$ cat src/rtl/display_pkg.sv
// Shared types and constants for the seven-segment scan controller.
//   scan_state_t : scan FSM states
//   SEG_OFF      : all segments dark (active-low)
//   GLYPH        : hex glyph table, active-low, bit order {g,f,e,d,c,b,a}
package display_pkg;

   typedef enum logic [1:0] {
      IDLE  = 2'd0,
      BLANK = 2'd1,
      SHOW  = 2'd2
   } scan_state_t;

   localparam logic [6:0] SEG_OFF = 7'h7F;

   // Entry i is the glyph for value i; 'b' and 'd' are the lowercase forms.
   localparam logic [15:0][6:0] GLYPH = {
      7'h0E, 7'h06, 7'h21, 7'h46,   // F E d C
      7'h03, 7'h08, 7'h10, 7'h00,   // b A 9 8
      7'h78, 7'h02, 7'h12, 7'h19,   // 7 6 5 4
      7'h30, 7'h24, 7'h79, 7'h40    // 3 2 1 0
   };

endpackage

$ cat src/rtl/seg7_decoder.sv
// Combinational hex-to-seven-segment decoder.
//   value : 4-bit digit value, 0-F
//   seg_n : active-low segments {g,f,e,d,c,b,a}
module seg7_decoder
   import display_pkg::*;
(
   input  logic [3:0] value,
   output logic [6:0] seg_n
);

   assign seg_n = GLYPH[value];

endmodule

$ cat src/rtl/display_scan_controller.sv
// Seven-segment display scanner: lights one digit at a time for CLK_DIV clocks,
// with a BLANK_CYCLES all-dark guard between digits to suppress ghosting.
//   clk, rst     : clock, asynchronous active-low reset
//   en           : scan enable, low = display dark and scan restarts at digit 0
//   digit_data   : 4 bits per digit, dp_in / digit_mask one bit per digit
//   anode_n      : one-hot-low digit select (registered)
//   seg_n, dp_n  : active-low segments and decimal point (registered)
//   frame_done   : one-clock pulse after the last digit's lit interval
//   cur_digit    : digit index being blanked or shown
//
// state | meaning
// ------+-----------------------------------------------------------
// IDLE  | scan disabled, outputs dark
// BLANK | guard interval before cur_digit, all anodes off
// SHOW  | cur_digit lit from values captured on entry
module display_scan_controller
   import display_pkg::*;
#(
   parameter int NUM_DIGITS   = 8,
   parameter int CLK_DIV      = 4096,
   parameter int BLANK_CYCLES = 16
)(
   input  logic                      clk,
   input  logic                      rst,
   input  logic                      en,
   input  logic [4*NUM_DIGITS-1:0]   digit_data,
   input  logic [NUM_DIGITS-1:0]     dp_in,
   input  logic [NUM_DIGITS-1:0]     digit_mask,
   output logic [NUM_DIGITS-1:0]     anode_n,
   output logic [6:0]                seg_n,
   output logic                      dp_n,
   output logic                      frame_done,
   output logic [2:0]                cur_digit
);

   localparam int TMAX = (CLK_DIV > BLANK_CYCLES) ? CLK_DIV : BLANK_CYCLES;
   localparam int TW   = $clog2(TMAX + 1);
   localparam logic [TW-1:0] SHOW_LOAD  = TW'(CLK_DIV - 1);
   localparam logic [TW-1:0] BLANK_LOAD = TW'((BLANK_CYCLES > 0) ? BLANK_CYCLES - 1 : 0);

   scan_state_t             state, state_nxt;
   logic [TW-1:0]           timer, timer_nxt;
   logic [2:0]              digit_nxt, wrap_digit;
   logic                    last_digit, frame_nxt, load_show;
   logic [31:0]             data_pad;
   logic [7:0]              dp_pad, mask_pad, sel_n;
   logic [3:0]              nibble;
   logic [6:0]              glyph;
   logic [NUM_DIGITS-1:0]   anode_nxt;
   logic [6:0]              seg_nxt;
   logic                    dp_nxt;

   assign last_digit = (cur_digit == 3'(NUM_DIGITS - 1));
   assign wrap_digit = last_digit ? 3'd0 : cur_digit + 3'd1;

   // Timers count down to zero; the load value is length-1.
   always_comb begin
      state_nxt = state;
      timer_nxt = timer;
      digit_nxt = cur_digit;
      frame_nxt = 1'b0;
      load_show = 1'b0;
      if (!en) begin
         state_nxt = IDLE;
         timer_nxt = '0;
         digit_nxt = 3'd0;
      end else begin
         case (state)
            IDLE: begin
               digit_nxt = 3'd0;
               if (BLANK_CYCLES == 0) begin
                  state_nxt = SHOW;
                  timer_nxt = SHOW_LOAD;
                  load_show = 1'b1;
               end else begin
                  state_nxt = BLANK;
                  timer_nxt = BLANK_LOAD;
               end
            end
            BLANK: begin
               if (timer == '0) begin
                  state_nxt = SHOW;
                  timer_nxt = SHOW_LOAD;
                  load_show = 1'b1;
               end else begin
                  timer_nxt = timer - TW'(1);
               end
            end
            SHOW: begin
               if (timer == '0) begin
                  digit_nxt = wrap_digit;
                  frame_nxt = last_digit;
                  if (BLANK_CYCLES == 0) begin
                     state_nxt = SHOW;
                     timer_nxt = SHOW_LOAD;
                     load_show = 1'b1;
                  end else begin
                     state_nxt = BLANK;
                     timer_nxt = BLANK_LOAD;
                  end
               end else begin
                  timer_nxt = timer - TW'(1);
               end
            end
            default: begin
               state_nxt = IDLE;
               timer_nxt = '0;
               digit_nxt = 3'd0;
            end
         endcase
      end
   end

   // Select the digit about to be shown (digit_nxt), so a back-to-back
   // SHOW with no guard picks up the next digit's data on the same edge.
   assign data_pad = 32'(digit_data);
   assign dp_pad   = 8'(dp_in);
   assign mask_pad = 8'(digit_mask);
   assign nibble   = data_pad[{digit_nxt, 2'b00} +: 4];
   assign sel_n    = ~(8'd1 << digit_nxt);

   seg7_decoder u_dec (
      .value (nibble),
      .seg_n (glyph)
   );

   // Outputs are captured on entry to SHOW and held; all other states are dark.
   always_comb begin
      anode_nxt = '1;
      seg_nxt   = SEG_OFF;
      dp_nxt    = 1'b1;
      if (load_show) begin
         anode_nxt = mask_pad[digit_nxt] ? sel_n[NUM_DIGITS-1:0] : '1;
         seg_nxt   = glyph;
         dp_nxt    = mask_pad[digit_nxt] ? ~dp_pad[digit_nxt] : 1'b1;
      end else if (state_nxt == SHOW) begin
         anode_nxt = anode_n;
         seg_nxt   = seg_n;
         dp_nxt    = dp_n;
      end
   end

   always_ff @(posedge clk or negedge rst) begin
      if (!rst) begin
         state      <= IDLE;
         timer      <= '0;
         cur_digit  <= 3'd0;
         anode_n    <= '1;
         seg_n      <= SEG_OFF;
         dp_n       <= 1'b1;
         frame_done <= 1'b0;
      end else begin
         state      <= state_nxt;
         timer      <= timer_nxt;
         cur_digit  <= digit_nxt;
         anode_n    <= anode_nxt;
         seg_n      <= seg_nxt;
         dp_n       <= dp_nxt;
         frame_done <= frame_nxt;
      end
   end

endmodule

$ cat config.mk
export PLATFORM = asap7
export DESIGN_NAME = display_scan_controller
export DESIGN_NICKNAME = d
export VERILOG_FILES = /design/src/rtl/display_pkg.sv /design/src/rtl/seg7_decoder.sv /design/src/rtl/display_scan_controller.sv
export SDC_FILE = /design/constraint.sdc
export NUM_CORES = 1
export LEC_CHECK = 0
export BUFFER_PORTS_ARGS = -buffer_cell BUFx2_ASAP7_75t_R
export CAP_MARGIN = 20
export CORE_MARGIN = 2
export CORE_UTILIZATION = 31
export CORNER = WC
export DETAILED_ROUTE_END_ITERATION = 16
export PLACE_DENSITY = 0.54
export SLEW_MARGIN = 20
export SYNTH_ARGS = -nofsm -noshare
export SYNTH_HDL_FRONTEND = slang
export SYNTH_SLANG_ARGS = --single-unit
$ cat constraint.sdc
# times in ps, capacitances in fF
create_clock -name clk -period 650 [get_ports clk]
set_input_delay 97.5 -clock clk [delete_from_list [all_inputs] [get_ports clk]]
set_output_delay 97.5 -clock clk [all_outputs]
set_load 0.5 [all_outputs]
==> out/results.txt <==
status -> completed
hold_ws -> 45.5 ps
total power -> 118 uW
critical path's slowest cell -> DFFASRHQNx1
vias per cell -> 6.34
CTS buffer count -> 5
setup_tns -> 0 ps
CP max stage delay -> 91 ps
CP Class -> flip-flop to flip-flop
CP Max Fanout -> 9
Max transition margin -> 35.7%
Cells after Synth -> 271
Clk Latency, worst-skew pair -> 82 ps
sequential fraction of the synthesis area -> 35.6%
final hold violation count -> 0
worst setup margin -> 16.1 ps
XOR/XNOR share of the synthesized area -> 3.48%
setup violators final -> 0
total grt overflow -> 0
synth warn -> 1
die width -> 15.0 um
IO Pins -> 71
Worst Hold Class -> primary input to asynchronous set/reset pin
transition time of the tightest slew-check pin -> 206 ps
# diodes -> 0
Initial Util -> 31.6%
largest family of logic cells by synthesized area -> compound AO/OA/AOI/OAI gates
WL M4 -> 112 um
simple logic cell fraction of the synthesized area -> 22.8%
vias post-DR -> 3,035
DRT M2 WL -> 408 um
post-route antenna net violation count -> 0
Iter 0 DRT Violations -> 70
Core Area -> 118 sq um
CP Cell Sequence -> AND4x2 > AND5x2 > AOI21x1 > OR3x2 > BUFx2 > AO21x1 > OA22x2 > OR2x2 > OA222x2 > AOI22x1
Max Cap Viol -> 0
1st-pass router iterations -> 4
largest net degree at the start of global routing -> 24
die area -> 224 sq um
Pins Over Slew Limit -> 0
HPWL after DPL -> 767 um
M3 Wirelength -> 401 um
Mapped Area -> 37.3 sq um
crit start category -> flip-flop
first-pass GRT wire length -> 1490 um
gpl congestion -> 0.561
max frequency -> 1580 MHz
Post-synth ARST share -> 100%
final core utilization -> 40.6%
uppermost layer routed -> M5
post-synthesis compound-gate area fraction -> 28.6%
CP Data Arrival Time -> 683 ps
drc violations -> 0
I/O Buffers -> 70
clock slew at reported path FFs -> 37 ps
vias in the first global route -> 2,785
clock period minus final worst setup slack -> 634 ps
Total Routing Usage GR -> 5.07%
commonest cells after routing, fill and taps aside -> BUFx2 (96), DFFASRHQNx1 (35), TIEHIx1 (35)
clock sinks -> 35
RSZ-0062 raised after global routing -> no
Worst setup EP type -> flip-flop
Post-CTS Hold Fix Bufs -> 0
commonest non-fill, non-tap cell in the layout -> BUFx2
ratio of cells with drive above 1 in the final layout -> 50.1%
maximum VDD drop -> 1050 uV
maximum buffer depth of the clock tree -> 2
Syn Area/Cell -> 0.138 sq um
H-tree depth -> 2
Setup WS pre-CTS -> -5.94 ps
Final Skew -> 5.86 ps
total wire length -> 953 um
Worst EP required -> 699 ps
CTS tree -> done
adder-cell area share of the yosys netlist -> 1.41%
clock root buffer -> BUFx4
Die Ht -> 15.0 um
drt wl/cell -> 1.99 um
Tcrit/Tclk final -> 97.5%
Netlist cell types -> 40
Cell Pwr Density -> 2470 mW/mm^2
final net count -> 449
row count -> 40
top_reg_cell synth -> DFFASRHQNx1
P&R area growth vs syn -> 28.4%
Leakage -> 518 nW
register bit total from synthesis -> 35
## final timing paths
path | to | cells after the start | slack (ps) | start
max | seg_n[0]$_DFFE_PN1P_ | 10 | 16 | timer[9]$_DFF_PN0_
min | cur_digit[0]$_DFF_PN0_ | 1 | 46 | rst
max reg2reg | seg_n[0]$_DFFE_PN1P_ | 10 | 16 | timer[9]$_DFF_PN0_
min reg2reg | seg_n[5]$_DFFE_PN1P_ | 1 | 82 | seg_n[5]$_DFFE_PN1P_
max in group asynchronous | timer[8]$_DFF_PN0_ | 2 | 458 | rst
min in group clk | seg_n[5]$_DFFE_PN1P_ | 1 | 82 | seg_n[5]$_DFFE_PN1P_
## synth_stat cells (2+ instances only)
cell type / count / area, sq um
AND5x1: 2 / 0.233
AND4x1: 2 / 0.204
OR4x1: 2 / 0.204
XNOR2x2: 6 / 0.962
NOR2x1: 6 / 0.525
OAI22x1: 3 / 0.437
AOI22x1: 12 / 1.75
AO222x2: 4 / 0.700
AND4x2: 2 / 0.233
AO32x1: 2 / 0.233
OA31x2: 5 / 1.09
BUFx4f: 2 / 0.233
AND3x1: 25 / 2.19
OA21x2: 23 / 2.35
AND2x2: 27 / 2.36
OR2x4: 2 / 0.233
BUFx3: 2 / 0.175
BUFx6f: 2 / 0.292
AO21x1: 24 / 2.10
MAJx2: 4 / 0.525
OA22x2: 3 / 0.437
OR3x1: 8 / 0.700
BUFx2: 8 / 0.583
INVx2: 2 / 0.117
DFFASRHQNx1: 35 / 13.3
INVx1: 24 / 1.05
OAI21x1: 2 / 0.233
AOI21x1: 8 / 0.933
NAND2x1: 9 / 0.787
OR2x2: 4 / 0.350
INVx8: 2 / 0.292
## flip-flops by register name (all words and copies together), names as in the netlist
register,cells
seg_n,7
frame_done,1
state,2
timer,13
anode_n,8
cur_digit,3
dp_n,1
## power breakdown
| part | total [mW] | internal (mW) | switching, mW |
|---|---|---|---|
| clock | 0.0309 | 0.0125 | 0.0184 |
| sequential | 0.0421 | 0.0402 | 0.00180 |
| combinational | 0.0455 | 0.0238 | 0.0212 |
| total | 0.118 | 0.0766 | 0.0414 |
## metrics by stage
step                instance area (sq um)  instances
floorplan                            38.8        305
global placement                     46.8        469
detailed placement                   46.8        469
CTS                                  47.6        477
global route                         47.9        479
finish                               47.9        479
## critical path, delay by kind of cell, from the launching register on
family                 cells  cell delay, ps
buffers and inverters      1              50
AO/OA/AOI/OAI              5             183
AND/OR/NAND/NOR            4             274
flip-flops                 1              91
## timing repair
action	4_1_cts	5_1_grt
setup buffers	0	2
setup endpoints to repair	5	7
gates resized for setup	1	2
pin swaps	0	1
## final cells by class
class,count,area (sq um)
clock inverter,3,0.233
tap,80,2.33
tie,35,1.53
multi-input combinational,192,21.0
timing repair buffer,101,7.49
inverter,28,1.46
clock buffer,5,0.510
sequential,35,13.3
fill,616,69.9
## metal layers
metal	vias to the layer above	GRT usage (%)
M7	-	0
M6	0	0
M5	0	1.59
M4	27	2.79
M3	165	8.67
M2	1667	12.0
M1	1176	-
## kinds of logic (layout without fill, tap and decap cells)
group	after synthesis	after routing
compound gates	89	89
xor+xnor	8	8
fa+ha+maj	4	4
buf+inv	43	137
flops	35	35
other cells	1	35
simple gates	91	91
Power figures use the tool's default switching activity.
